File: src/rtl/tty_iot_pkg.sv
`default_nettype none
// +--------------------------------------------------------------------+
// | tty_iot_pkg : shared constants and types for the console TTY block  |
// | Revision 1.0                                                        |
// +--------------------------------------------------------------------+
package tty_iot_pkg;

   localparam logic [5:0] KBD_DEV_CODE = 6'o03;
   localparam logic [5:0] PRT_DEV_CODE = 6'o04;

   // Op bits combine; these name the bit roles plus the codes that break the pattern.
   localparam int OP_SKIP = 0;
   localparam int OP_CLR  = 1;
   localparam int OP_XFER = 2;

   localparam logic [2:0] KOP_KCF = 3'd0;
   localparam logic [2:0] KOP_KIE = 3'd5;
   localparam logic [2:0] POP_TFL = 3'd0;
   localparam logic [2:0] POP_TSK = 3'd5;

   typedef enum logic [1:0] {
      TX_IDLE    = 2'd0,
      TX_STB     = 2'd1,
      TX_WAIT_LO = 2'd2,
      TX_WAIT_HI = 2'd3
   } tx_state_t;

endpackage
`default_nettype wire

File: src/rtl/tty_iot_if.sv
`default_nettype none
// +--------------------------------------------------------------------+
// | tty_iot_if : CPU IOT and UART handshake signals of the TTY block    |
// | Revision 1.0                                                        |
// +--------------------------------------------------------------------+
interface tty_iot_if;
   logic        iotStb;
   logic [5:0]  device;
   logic [2:0]  op;
   logic [11:0] acIn;
   logic [11:0] acOut;
   logic        acLoad;
   logic        skip;
   logic        iotDone;
   logic        irq;
   logic [7:0]  txData;
   logic        txStb;
   logic        txRdy;
   logic [7:0]  rxData;
   logic        rxRdy;
   logic        rxAck;

   modport slave (
      input  iotStb, device, op, acIn, txRdy, rxData, rxRdy,
      output acOut, acLoad, skip, iotDone, irq, txData, txStb, rxAck
   );

   modport master (
      output iotStb, device, op, acIn, txRdy, rxData, rxRdy,
      input  acOut, acLoad, skip, iotDone, irq, txData, txStb, rxAck
   );
endinterface
`default_nettype wire

File: src/rtl/tty_rxfifo.sv
`default_nettype none
// +--------------------------------------------------------------------+
// | tty_rxfifo : synchronous receive FIFO, head always visible          |
// | Revision 1.0                                                        |
// +--------------------------------------------------------------------+
module tty_rxfifo #(
   parameter int DEPTH = 4,
   parameter int WIDTH = 8
) (
   input  wire logic             clk,
   input  wire logic             rst_n,
   input  wire logic             i_push,
   input  wire logic [WIDTH-1:0] i_data,
   input  wire logic             i_pop,
   output logic                  o_full,
   output logic                  o_empty,
   output logic [WIDTH-1:0]      o_head
);
   localparam int AW = $clog2(DEPTH);

   logic [AW:0]      r_wr, r_rd;
   logic [WIDTH-1:0] r_mem [DEPTH];
   logic             w_doPush, w_doPop;

   assign o_empty  = (r_wr == r_rd);
   assign o_full   = (r_wr[AW] != r_rd[AW]) && (r_wr[AW-1:0] == r_rd[AW-1:0]);
   assign o_head   = r_mem[r_rd[AW-1:0]];
   assign w_doPush = i_push && !o_full;
   assign w_doPop  = i_pop && !o_empty;

   always_ff @(posedge clk or negedge rst_n) begin
      if (!rst_n) begin
         r_wr <= '0;
         r_rd <= '0;
         for (int i = 0; i < DEPTH; i++) r_mem[i] <= '0;
      end else begin
         if (w_doPush) begin
            r_mem[r_wr[AW-1:0]] <= i_data;
            r_wr                <= r_wr + 1'b1;
         end
         if (w_doPop) r_rd <= r_rd + 1'b1;
      end
   end
endmodule
`default_nettype wire

File: src/rtl/tty_iot.sv
`default_nettype none
// +--------------------------------------------------------------------+
// | tty_iot : KL8E-style console teletype controller (devices 03/04)    |
// | Define TTY_RXFIFO_EN for a receive FIFO ahead of the keyboard buffer|
// | Revision 1.0                                                        |
// +--------------------------------------------------------------------+
module tty_iot
   import tty_iot_pkg::*;
#(
   parameter logic [5:0] KBD_DEV      = KBD_DEV_CODE,
   parameter logic [5:0] PRT_DEV      = PRT_DEV_CODE,
   parameter int         RXFIFO_DEPTH = 4
) (
   input  wire logic clk,
   input  wire logic rst_n,
   tty_iot_if.slave  bus
);
   logic        w_kbdSel, w_prtSel, w_kbdClr, w_kie, w_prtSet, w_prtClr, w_print;
   logic        w_skip, w_kbdFlag, w_push, w_txGo, w_txDone;
   logic [7:0]  w_kbdBuf;
   logic [11:0] w_acNext;
   tx_state_t   r_txState, w_txNext;
   logic        r_iotDone, r_acLoad, r_skip, r_rxAck, r_prtFlag, r_ie, r_pend;
   logic [11:0] r_acOut;
   logic [7:0]  r_hold;

   generate
      if (RXFIFO_DEPTH < 2 || (RXFIFO_DEPTH & (RXFIFO_DEPTH - 1)) != 0) begin : g_bad_depth
         $error("RXFIFO_DEPTH must be a power of two, at least 2");
      end
   endgenerate

   assign w_kbdSel = bus.iotStb && (bus.device == KBD_DEV);
   assign w_prtSel = bus.iotStb && (bus.device == PRT_DEV);
   assign w_kbdClr = w_kbdSel && ((bus.op == KOP_KCF) || bus.op[OP_CLR]);
   assign w_kie    = w_kbdSel && (bus.op == KOP_KIE);
   assign w_prtSet = w_prtSel && (bus.op == POP_TFL);
   assign w_prtClr = w_prtSel && bus.op[OP_CLR];
   assign w_print  = w_prtSel && bus.op[OP_XFER] && !bus.op[OP_SKIP];

   always_comb begin
      w_skip = 1'b0;
      if (w_kbdSel)
         w_skip = bus.op[OP_SKIP] && (bus.op != KOP_KIE) && w_kbdFlag;
      else if (w_prtSel)
         w_skip = (bus.op == POP_TSK) ? (r_prtFlag || w_kbdFlag)
                                      : (bus.op[OP_SKIP] && r_prtFlag);
   end

   assign w_acNext = (bus.op[OP_CLR] ? 12'd0 : bus.acIn)
                   | ((w_kbdSel && bus.op[OP_XFER]) ? {4'd0, w_kbdBuf} : 12'd0);

`ifdef TTY_RXFIFO_EN
   logic w_full, w_empty;

   // r_rxAck gates the push so a slow UART release cannot double-load one byte.
   assign w_push    = bus.rxRdy && !w_full && !r_rxAck;
   assign w_kbdFlag = !w_empty;

   tty_rxfifo #(.DEPTH(RXFIFO_DEPTH), .WIDTH(8)) u_rxfifo (
      .clk     (clk),
      .rst_n   (rst_n),
      .i_push  (w_push),
      .i_data  (bus.rxData),
      .i_pop   (w_kbdClr),
      .o_full  (w_full),
      .o_empty (w_empty),
      .o_head  (w_kbdBuf)
   );
`else
   logic       r_kbdFlag;
   logic [7:0] r_kbdBuf;

   assign w_push    = bus.rxRdy && !r_kbdFlag && !r_rxAck;
   assign w_kbdFlag = r_kbdFlag;
   assign w_kbdBuf  = r_kbdBuf;

   always_ff @(posedge clk or negedge rst_n) begin
      if (!rst_n) begin
         r_kbdFlag <= 1'b0;
         r_kbdBuf  <= 8'd0;
      end else begin
         r_kbdFlag <= (r_kbdFlag && !w_kbdClr) || w_push;
         if (w_push) r_kbdBuf <= bus.rxData;
      end
   end
`endif

   always_ff @(posedge clk or negedge rst_n) begin
      if (!rst_n) begin
         r_iotDone <= 1'b0;
         r_acOut   <= 12'd0;
         r_acLoad  <= 1'b0;
         r_skip    <= 1'b0;
         r_rxAck   <= 1'b0;
         r_prtFlag <= 1'b0;
         r_ie      <= 1'b1;
         r_hold    <= 8'd0;
         r_pend    <= 1'b0;
      end else begin
         r_iotDone <= w_kbdSel || w_prtSel;
         r_acOut   <= (w_kbdSel || w_prtSel) ? w_acNext : 12'd0;
         r_acLoad  <= w_kbdSel && (bus.op[OP_CLR] || bus.op[OP_XFER]);
         r_skip    <= w_skip;
         r_rxAck   <= w_push;
         r_prtFlag <= (r_prtFlag && !w_prtClr) || w_prtSet || w_txDone;
         if (w_kie)   r_ie   <= bus.acIn[0];
         if (w_print) r_hold <= bus.acIn[7:0];
         if (w_txGo)
            r_pend <= 1'b0;
         else if (w_print)
            r_pend <= 1'b1;
      end
   end

   always_ff @(posedge clk or negedge rst_n) begin
      if (!rst_n) r_txState <= TX_IDLE;
      else        r_txState <= w_txNext;
   end

   // A print arriving in IDLE is launched directly so txStb follows the IOT by one cycle.
   always_comb begin
      w_txNext = r_txState;
      w_txGo   = 1'b0;
      w_txDone = 1'b0;
      case (r_txState)
         TX_IDLE: begin
            if ((r_pend || w_print) && bus.txRdy) begin
               w_txNext = TX_STB;
               w_txGo   = 1'b1;
            end
         end
         TX_STB:     w_txNext = TX_WAIT_LO;
         TX_WAIT_LO: if (!bus.txRdy) w_txNext = TX_WAIT_HI;
         TX_WAIT_HI: begin
            if (bus.txRdy) begin
               w_txNext = TX_IDLE;
               w_txDone = 1'b1;
            end
         end
         default:    w_txNext = TX_IDLE;
      endcase
   end

   assign bus.acOut   = r_acOut;
   assign bus.acLoad  = r_acLoad;
   assign bus.skip    = r_skip;
   assign bus.iotDone = r_iotDone;
   assign bus.irq     = r_ie && (w_kbdFlag || r_prtFlag);
   assign bus.txData  = r_hold;
   assign bus.txStb   = (r_txState == TX_STB);
   assign bus.rxAck   = r_rxAck;
endmodule
`default_nettype wire
File: src/flat_wrapper.sv
// flat-port wrapper written by rule: the top's interface ports become plain ports
module tty_iot_flat import tty_iot_pkg::*;
#(
   parameter logic [5:0] KBD_DEV      = KBD_DEV_CODE,
   parameter logic [5:0] PRT_DEV      = PRT_DEV_CODE,
   parameter int         RXFIFO_DEPTH = 4
)
  (clk, rst_n, bus_iotStb, bus_device, bus_op, bus_acIn, bus_txRdy, bus_rxData, bus_rxRdy, bus_acOut, bus_acLoad, bus_skip, bus_iotDone, bus_irq, bus_txData, bus_txStb, bus_rxAck);
  tty_iot_if bus_i ();
  input  wire logic clk;
  input  wire logic rst_n;
  input wire logic [$bits(bus_i.iotStb)-1:0] bus_iotStb;
  input wire logic [$bits(bus_i.device)-1:0] bus_device;
  input wire logic [$bits(bus_i.op)-1:0] bus_op;
  input wire logic [$bits(bus_i.acIn)-1:0] bus_acIn;
  input wire logic [$bits(bus_i.txRdy)-1:0] bus_txRdy;
  input wire logic [$bits(bus_i.rxData)-1:0] bus_rxData;
  input wire logic [$bits(bus_i.rxRdy)-1:0] bus_rxRdy;
  output wire logic [$bits(bus_i.acOut)-1:0] bus_acOut;
  output wire logic [$bits(bus_i.acLoad)-1:0] bus_acLoad;
  output wire logic [$bits(bus_i.skip)-1:0] bus_skip;
  output wire logic [$bits(bus_i.iotDone)-1:0] bus_iotDone;
  output wire logic [$bits(bus_i.irq)-1:0] bus_irq;
  output wire logic [$bits(bus_i.txData)-1:0] bus_txData;
  output wire logic [$bits(bus_i.txStb)-1:0] bus_txStb;
  output wire logic [$bits(bus_i.rxAck)-1:0] bus_rxAck;
  assign bus_i.iotStb = bus_iotStb;
  assign bus_i.device = bus_device;
  assign bus_i.op = bus_op;
  assign bus_i.acIn = bus_acIn;
  assign bus_i.txRdy = bus_txRdy;
  assign bus_i.rxData = bus_rxData;
  assign bus_i.rxRdy = bus_rxRdy;
  assign bus_acOut = bus_i.acOut;
  assign bus_acLoad = bus_i.acLoad;
  assign bus_skip = bus_i.skip;
  assign bus_iotDone = bus_i.iotDone;
  assign bus_irq = bus_i.irq;
  assign bus_txData = bus_i.txData;
  assign bus_txStb = bus_i.txStb;
  assign bus_rxAck = bus_i.rxAck;
  tty_iot #(.KBD_DEV(KBD_DEV), .PRT_DEV(PRT_DEV), .RXFIFO_DEPTH(RXFIFO_DEPTH)) u_core (.clk(clk), .rst_n(rst_n), .bus(bus_i));
endmodule
File: config.mk
export PLATFORM = ihp-sg13g2
export DESIGN_NAME = tty_iot_flat
export DESIGN_NICKNAME = d
export VERILOG_FILES = /design/src/rtl/tty_iot_pkg.sv /design/src/rtl/tty_iot_if.sv /design/src/rtl/tty_rxfifo.sv /design/src/rtl/tty_iot.sv /design/src/flat_wrapper.sv
export SDC_FILE = /design/constraint.sdc
export NUM_CORES = 1
export LEC_CHECK = 0
export BUFFER_PORTS_ARGS = -buffer_cell sg13g2_buf_2
export CAP_MARGIN = 40
export CORE_UTILIZATION = 37
export CTS_CLUSTER_SIZE = 7
export DETAILED_ROUTE_END_ITERATION = 8
export GPL_TIMING_DRIVEN = 0
export HOLD_SLACK_MARGIN = 0.05
export SLEW_MARGIN = 5
export SYNTH_ARGS = -nofsm -noshare
export SYNTH_HDL_FRONTEND = slang
export SYNTH_HIERARCHICAL = 1
export SYNTH_SLANG_ARGS = --single-unit
export TNS_END_PERCENT = 30
File: constraint.sdc
create_clock -name clk -period 1.7 [get_ports clk]
set_input_delay 0.425 -clock clk [delete_from_list [all_inputs] [get_ports clk]]
set_output_delay 0.425 -clock clk [all_outputs]
set_load 0.1 [all_outputs]
==> results.toml, run 1 <==
[outcome]
status = "complete, no violations"

[final_layout]
final_layout_size_suffix_gt1_share_pct = 34.9
final_cell_area_mm2 = 0.00357
fillers = 412
area_growth_pct = 25.8
regArea_mm2 = 0.00186
multiInputGateArea_um2 = 858
fin_nets = 243
diodes = 0
utilization_pct = 49.4

[logic_synthesis]
netlist_top_cells_count = "dfrbpq_1, mux2_1, nor2_1, inv_1, a22oi_1"
synth_top_area_cell = "dfrbpq_1"
synth_area_mm2 = 0.00284
synth-seq-area-share_pct = 65.6
yosysMostFrequentCell = "dfrbpq_1"
synth-seq-cells = 38
synth_cell_types = 24
yosysWarnings = 4
synthCells = 131
synth_flop_cell = "dfrbpq_1"
synth_nets = 165
synth.top_cell.area_share_pct = 65.6
avgSynthCellArea_um2 = 21.7
synthTopCellsByArea = "dfrbpq_1, mux2_1, nor2_1"

[cts]
clk_latency_ps = 220
cts_tree = "done"
cts_made_buffers = 9
cts_sinks = 38
clock_path_buffers = 2
cts_hold_buf = 0
cts_resized = 0
clockRootBuffer = "buf_4"
cts_max_level = 3
path_clk_slew_ps = 40
cts_setup_buffers = 0

[setup_path]
critPathCaptureType = "primary output"
worstPathMaxFanout = 4
crit_buf_inv = 2
r2r-start = "u_core/r_kbdFlag$_DFF_PN0_"
crit_type = "reg2out"
cp-startpoint = "u_core/r_kbdFlag$_DFF_PN0_"
rrSetupSlack_ps = 760
cp.arrival_ps = 810
worstSetupStartpointType = "register"
cpMaxStageDelayCell = "buf_2"
critPathTopFamily = "buffers and inverters"
required_ps = 1270
crit_chain = "inv_1 -> a21oi_1 -> buf_2"
cpPeakStageDelay_ps = 230

[global_route]
grt_overflow = 0
grt_start_max_net_pins = 9
grt_usage_pct = 5.24
first_global_vias = 1216
grt_pass1_wl_mm = 8.45
antenna_found_initial = 0

[floorplanning]
initial_utilization_pct = 39.3
io_pins = 60
fp.dieW_um = 123
core_mm2 = 0.00722
tap_cells = 0
rows = 22
die-area_mm2 = 0.0150
die_height_um = 123

[timing]
setup_slack_ps = 462
hold_viol = 0
drv_fanout = 0
worst_slew_pin_slew_ps = 230
slew_viol_final = 0
whs_ps = 306
rsz0062_at_grt = "no"
fmax_mhz = 808
worst_clock_skew_ps = 1.88
slew-limit-headroom_pct = 90.8
setup_viol = 0
fin_crit_ps = 1240
setup_tns_ps = 0
period_share_pct = 72.8

[routing]
metal3_length_mm = 2.21
wl_metal4_um = 60
dr.pass1.iters = 4
routed_via_density = 5.57
wire_per_inst_um = 26.7
vias = 1164
final_antenna_net_count = 0
wirelength_mm = 5.58
route.detailed.drc = 0
dr.first_iter.drc_count = 61
wl_metal2_mm = 3.30

[placed_design]
placed_area_mm2 = 0.00343
dp_hpwl_mm = 4.58
place_ws_ps = 342
io_buffers = 58
place_congestion = 0.525

[pwr]
ir_drop_v = 0.00313
p_leak_uw = 0.249
powerDensity_mw_per_mm2 = 588

[flow_run]
max_cap_violations = 0

[hold_path]
worstHoldStart = "u_core/r_pend$_DFFE_PN0P_"
holdCritPathClass = "reg2reg"
[sequential cells by signal, summed over array words and instances (netlist names)]
register,flops
u_core/bus.acOut,12
u_core/bus.txData,8
u_core/r_kbdBuf,8
u_core/r_txState,2
u_core/bus.acLoad,1
u_core/bus.iotDone,1
u_core/bus.rxAck,1
u_core/bus.skip,1
u_core/r_ie,1
u_core/r_kbdFlag,1
u_core/r_pend,1
u_core/r_prtFlag,1
[routing by layer]
layer / vias to the layer above / global-route usage, % / share of wire [%]
Metal4: 0 / 0 / 1.1
Metal1: 633 / - / -
Metal3: 10 / 7.14 / 40
Metal2: 521 / 14.8 / 59
Metal5: - / 0 / 0
[power by group]
group          switching (uW)  total (uW)  internal, uW
Clock                     189         387           197
Combinational             148         269           121
Sequential               55.5        1440          1390
Total                     393        2100          1710
[worst paths after layout]
path	cells past startpoint	to
max	3	bus_irq
min	2	u_core/r_pend$_DFFE_PN0P_
max reg2reg	4	u_core/r_kbdBuf[6]$_DFFE_PN0P_
max in group asynchronous	3	u_core/bus.acOut[10]$_DFF_PN0_
min in group asynchronous	1	u_core/r_ie$_DFFE_PN1P_
min reg2reg	2	u_core/r_pend$_DFFE_PN0P_
[stage by stage]
| step | std cells | power, uW |
|---|---|---|
| after floorplan | 131 | 1630 |
| after global placement | 189 | 1710 |
| after detailed placement | 198 | 1730 |
| after CTS | 209 | 2120 |
| after global routing | 209 | 2180 |
| final | 209 | 2100 |
[tightest hold or removal path, cell delays in order, from the launching register on]
cell and delay [ps]:
dfrbpq_1 170, a21oi_1 70, a21oi_1 40
[placed cells by master, fill, tap and decap left out]
cell type / n
nor4_1: 1
a22oi_1: 8
nand3_1: 3
dfrbpq_1: 38
and4_2: 1
nor2b_2: 1
and2_1: 3
inv_1: 14
or3_1: 1
nor3_1: 6
buf_1: 12
buf_2: 59
nand2b_1: 3
buf_8: 1
a21o_1: 2
o21ai_1: 3
nand3b_1: 1
nand2_1: 3
buf_4: 9
nor2_1: 14
a21oi_1: 5
or2_1: 1
nor2_2: 2
mux2_1: 17
nor2b_1: 1
[cell type report]
cell class	count	area share, %
Multi-Input combinational cell	76	24.0
Timing Repair Buffer	67	16.6
Clock buffer	9	3.66
Inverter	12	1.83
Clock inverter	2	0.305
Sequential cell	38	52.1
Buffer	5	1.52
[cells by family after synthesis]
kind of cell	synth area share, %
compound gates	6.51
flops	65.6
simple gates	12.8
buf+inv	4.22
mux	10.9
No activity file was read; power rests on OpenSTA's default activity.
==> run 2: changes to the inputs <==
--- a/config.mk
+++ b/config.mk
@@ -5,6 +5,7 @@
 export SDC_FILE = /design/constraint.sdc
 export NUM_CORES = 1
 export LEC_CHECK = 0
+export ABC_AREA = 1
 export BUFFER_PORTS_ARGS = -buffer_cell sg13g2_buf_2
 export CAP_MARGIN = 40
 export CORE_UTILIZATION = 37
==> constraint.sdc (replaced) <==
create_clock -name clk -period 1.3 [get_ports clk]
set_input_delay 0.325 -clock clk [delete_from_list [all_inputs] [get_ports clk]]
set_output_delay 0.325 -clock clk [all_outputs]
set_load 0.1 [all_outputs]
==> results.toml, run 2 <==
[outcome]
status = "complete, no violations"

[global_route]
grt_usage_pct = 5.38
grtUsagemetal3_pct = 7.43
grtUsagemetal4_pct = 0
grt_use_metal2_pct = 15.1
grt_pass1_wl_mm = 8.79
first_global_vias = 1310
grt_overflow = 0
antenna_found_initial = 0
grt_busiest_layer = "Metal2"
grt_start_max_net_pins = 9

[placed_design]
io_buffers = 59
place_congestion = 0.456
dp_hpwl_mm = 4.68
place_ws_ps = -142
dp_cells = 232

[cts]
cts_setup_buffers = 0
cts_sinks = 38
cts_resized = 0
cts_made_buffers = 9
clk_latency_ps = 220
path_clk_slew_ps = 40
clockRootBuffer = "buf_4"
cts_tree = "done"
cts_hold_buf = 0
clock_path_buffers = 2
cts_max_level = 3

[final_layout]
largest_reg_flops = 12
fin_nets = 277
area_growth_pct = 25.8
final_layout_size_suffix_gt1_share_pct = 32.5
fillers = 481
utilization_pct = 47.9
diodes = 0
finalNonFillerCells = 243
layout_common_cells = "buf_2, dfrbpq_1, nand2_1"
final_common_cell = "buf_2"

[routing]
vias = 1264
dr.pass1.iters = 4
routed_via_density = 5.20
wire_per_inst_um = 23.6
dr.first_iter.drc_count = 83
wirelength_mm = 5.74
final_antenna_net_count = 0
route.detailed.drc = 0

[floorplanning]
rows = 23
die-area_mm2 = 0.0154
core_mm2 = 0.00772
initial_utilization_pct = 38.0
die_height_um = 124
io_pins = 60
tap_cells = 0
fp.dieW_um = 124

[logic_synthesis]
synth-seq-cells = 38
yosysMostFrequentCell = "dfrbpq_1"
synth_area_mm2 = 0.00294
synth.top_cell.area_share_pct = 63.4
netlist_top_cells_count = "dfrbpq_1, nand2_1, inv_1, nand3_1, o21ai_1"
synth_cell_types = 20
avgSynthCellArea_um2 = 18.1
synth-seq-area-share_pct = 63.4
synth_flop_cell = "dfrbpq_1"
yosysWarnings = 4
synth_top_area_cell = "dfrbpq_1"
synthTopCellsByArea = "dfrbpq_1, nand2_1, mux2_1"
synthCells = 162
synth_nets = 196

[pwr]
power_uw = 2730
p_leak_uw = 0.268
powerDensity_mw_per_mm2 = 738
ir_drop_v = 0.00571

[timing]
rsz0062_at_grt = "no"
setup_slack_ps = 142
slew_viol_final = 0
fmax_mhz = 863
setup_viol = 0
worst_clock_skew_ps = 4.50
hold_viol = 0
worst_slew_pin_slew_ps = 239
slew-limit-headroom_pct = 90.5
period_share_pct = 89.1
fin_crit_ps = 1160
drv_fanout = 0
whs_ps = 257

[flow_run]
max_cap_violations = 0

[setup_path]
required_ps = 1390
worstSetupStartpointType = "input pin"
worstPathMaxFanout = 8
rrSetupSlack_ps = 360
cpMostUsedCell = "buf_2"
cp.arrival_ps = 1240
crit_chain = "buf_2 -> inv_1 -> nor2_1 -> nand3_1 -> buf_2 -> buf_1 -> buf_4 -> buf_2 -> o21ai_1"
cpPeakStageDelay_ps = 140
critPathCaptureType = "register"
cpMaxStageDelayCell = "buf_1"
crit_type = "in2reg"

[hold_path]
holdCritPathClass = "in2reg"
run 2: cell types whose count changed after synthesis, moves of 2 or more:
cell and change:
inv_1 +9, mux2_1 -9, nand2_1 +31, o21ai_1 +9, nand4_1 +2, nor2b_1 +3, a21o_1 -2, nand2_2 +2
a22oi_1 -8, nand3_1 +10, nor2_1 -8, nand2b_1 -3, and2_1 -3
run 2: cells by family (layout without fill, tap and decap cells):
group           after synthesis  after routing  share of synthesized area [%]
simple gates                 71             71                           20.1
flops                        38             38                           63.4
buf+inv                      27            108                           5.81
compound gates               18             18                           5.74
mux                           8              8                           4.94
run 2: worst paths after layout:
path | startpoint | to | cells past startpoint
max in group asynchronous | rst_n | u_core/bus.acOut[0]$_DFF_PN0_ | 4
worst max-delay path | bus_op[2] | u_core/bus.txData[3]$_DFFE_PN0P_ | 9
worst min-delay path | bus_acIn[9] | u_core/bus.acOut[9]$_DFF_PN0_ | 2
worst max register to register | u_core/r_kbdFlag$_DFF_PN0_ | u_core/r_kbdBuf[5]$_DFFE_PN0P_ | 5
min in group asynchronous | rst_n | u_core/bus.txData[0]$_DFFE_PN0P_ | 2
worst min register to register | u_core/bus.txData[7]$_DFFE_PN0P_ | u_core/bus.txData[7]$_DFFE_PN0P_ | 2
run 2: area by class of cell:
type                            count  area (um^2)  area share, %
Buffer                              4         38.1           1.03
Timing Repair Buffer               70          617           16.7
Sequential cell                    38         1860           50.4
Clock buffer                        9          131           3.53
Multi-Input combinational cell     97          905           24.5
Inverter                           23          132           3.58
Clock inverter                      2         10.9          0.295
run 2: through the flow:
stage               instance area (um^2)  setup TNS, ps
floorplan                           2940              0
global placement                    3470              0
detailed placement                  3550           -840
CTS                                 3690              0
global route                        3700              0
finish                              3700              0
run 2: power breakdown:
group / internal (uW) / switching, uW
Sequential: 1820 / 57.8
Clock: 258 / 253
Combinational: 146 / 197
run 2: critical path: cells and delay by family:
kind,cells,cell delay [ps]
simple gates,2,180
compound gates,1,100
buf+inv,6,640
run 2: layer usage:
layer | vias to the layer above | routed length (um)
Metal1 | 712 | -
Metal2 | 548 | 3360
Metal3 | 4 | 2360
Metal4 | 0 | 22
Metal5 | - | 0
==> run 3: changes to the inputs <==
--- a/config.mk
+++ b/config.mk
@@ -8,11 +8,12 @@
 export ABC_AREA = 1
 export BUFFER_PORTS_ARGS = -buffer_cell sg13g2_buf_2
 export CAP_MARGIN = 40
-export CORE_UTILIZATION = 37
+export CORE_UTILIZATION = 50
 export CTS_CLUSTER_SIZE = 7
 export DETAILED_ROUTE_END_ITERATION = 8
 export GPL_TIMING_DRIVEN = 0
 export HOLD_SLACK_MARGIN = 0.05
+export PLACE_DENSITY = 0.81
 export SLEW_MARGIN = 5
 export SYNTH_ARGS = -nofsm -noshare
 export SYNTH_HDL_FRONTEND = slang
==> results.toml, run 3 (synthesized netlist as in run 2, its figures left out) <==
[timing]
fin_crit_ps = 1220
hold_viol = 0
period_share_pct = 94.2
slew-limit-headroom_pct = 90.9
setup_slack_ps = 76.0
drv_fanout = 0
slew_viol_final = 0
worst_slew_pin_slew_ps = 227
fmax_mhz = 817
rsz0062_at_grt = "no"
worst_clock_skew_ps = 4.45
setup_viol = 0

[pwr]
powerDensity_mw_per_mm2 = 742
ir_drop_v = 0.00452
p_leak_uw = 0.135

[final_layout]
fin_nets = 277
utilization_pct = 67.4
final_common_cell = "buf_2"
area_growth_pct = 25.8
diodes = 0
final_layout_size_suffix_gt1_share_pct = 32.1
layout_common_cells = "buf_2, dfrbpq_1, nand2_1"
largest_reg_flops = 12
fillers = 269

[setup_path]
worstSetupStartpointType = "input pin"
worstPathMaxFanout = 8
required_ps = 1390
critPathCaptureType = "register"
cp.arrival_ps = 1320
crit_type = "in2reg"

[cts]
cts_max_level = 3
cts_setup_buffers = 0
clock_path_buffers = 2
cts_resized = 0
clockRootBuffer = "buf_4"
cts_tree = "done"
clk_latency_ps = 220
cts_sinks = 38
cts_made_buffers = 9
path_clk_slew_ps = 40
cts_hold_buf = 0

[global_route]
antenna_found_initial = 0
grt_overflow = 0
grt_pass1_wl_mm = 8.81
grt_start_max_net_pins = 9
first_global_vias = 1368
grt_usage_pct = 6.65

[floorplanning]
initial_utilization_pct = 53.6
die_height_um = 112
fp.dieW_um = 112
io_pins = 60
rows = 19
die-area_mm2 = 0.0125
tap_cells = 0
core_mm2 = 0.00548

[routing]
wirelength_mm = 5.66
final_antenna_net_count = 0
wire_per_inst_um = 23.3
route.detailed.drc = 0
dr.first_iter.drc_count = 63
routed_via_density = 5.28
vias = 1284
dr.pass1.iters = 4

[hold_path]
holdCritPathClass = "in2reg"

[placed_design]
io_buffers = 59
place_congestion = 0.475
place_ws_ps = -109
dp_hpwl_mm = 4.66

[flow_run]
max_cap_violations = 0

[outcome]
status = "complete, no violations"
## run 3: final cells by class
class                   instances  area (um^2)  share of cell area, %
repair buffers                 70          615                   16.7
clock buffers                   9          131                   3.54
multi-input cells              97          905                   24.5
flip-flops and latches         38         1860                   50.4
plain buffers                   4         38.1                   1.03
inverters                      23          132                   3.59
clock inverters                 2         10.9                  0.295
## run 3: worst paths after layout
check / start / endpoint / slack, ps / depth (start not counted)
setup reg to reg: u_core/r_kbdFlag$_DFF_PN0_ / u_core/r_kbdBuf[5]$_DFFE_PN0P_ / 350 / 5
max in group asynchronous: rst_n / u_core/bus.txData[0]$_DFFE_PN0P_ / 370 / 4
hold / removal: bus_acIn[8] / u_core/bus.acOut[8]$_DFF_PN0_ / 250 / 2
setup / recovery: bus_op[2] / u_core/bus.txData[5]$_DFFE_PN0P_ / 80 / 10
min in group asynchronous: rst_n / u_core/bus.acOut[6]$_DFF_PN0_ / 420 / 2
hold reg to reg: u_core/bus.txData[2]$_DFFE_PN0P_ / u_core/bus.txData[2]$_DFFE_PN0P_ / 290 / 2
## run 3: through the flow
stage                     cell area [um^2]  hold slack [ps]  power [uW]  instances  TNS (ps)
final                                 3690              255        2740        243         0
after global routing                  3690              236        2830        243         0
after CTS                             3690              245        2760        243         0
after detailed placement              3550              282        2250        232      -598
after global placement                3470              278        2230        221         0
after floorplan                       2940              267        2130        162         0
## run 3: per-layer routing
layer	track usage, %	vias to the layer above	routed length (um)
Metal2	17.4	564	3270
Metal1	-	716	-
Metal5	0	-	0
Metal3	10.1	4	2360
Metal4	0	0	28
## run 3: worst max-delay path: stages
cell and delay, ps:
buf_2 80, inv_1 100, nor2_1 60, nand3_1 50, buf_2 80, buf_1 160
buf_4 150, buf_1 180, nand2_1 90, o21ai_1 40
## run 3: report_power, final
part,internal (uW),switching (uW)
sequential,1820,60.3
clock,258,255
combinational,146,202
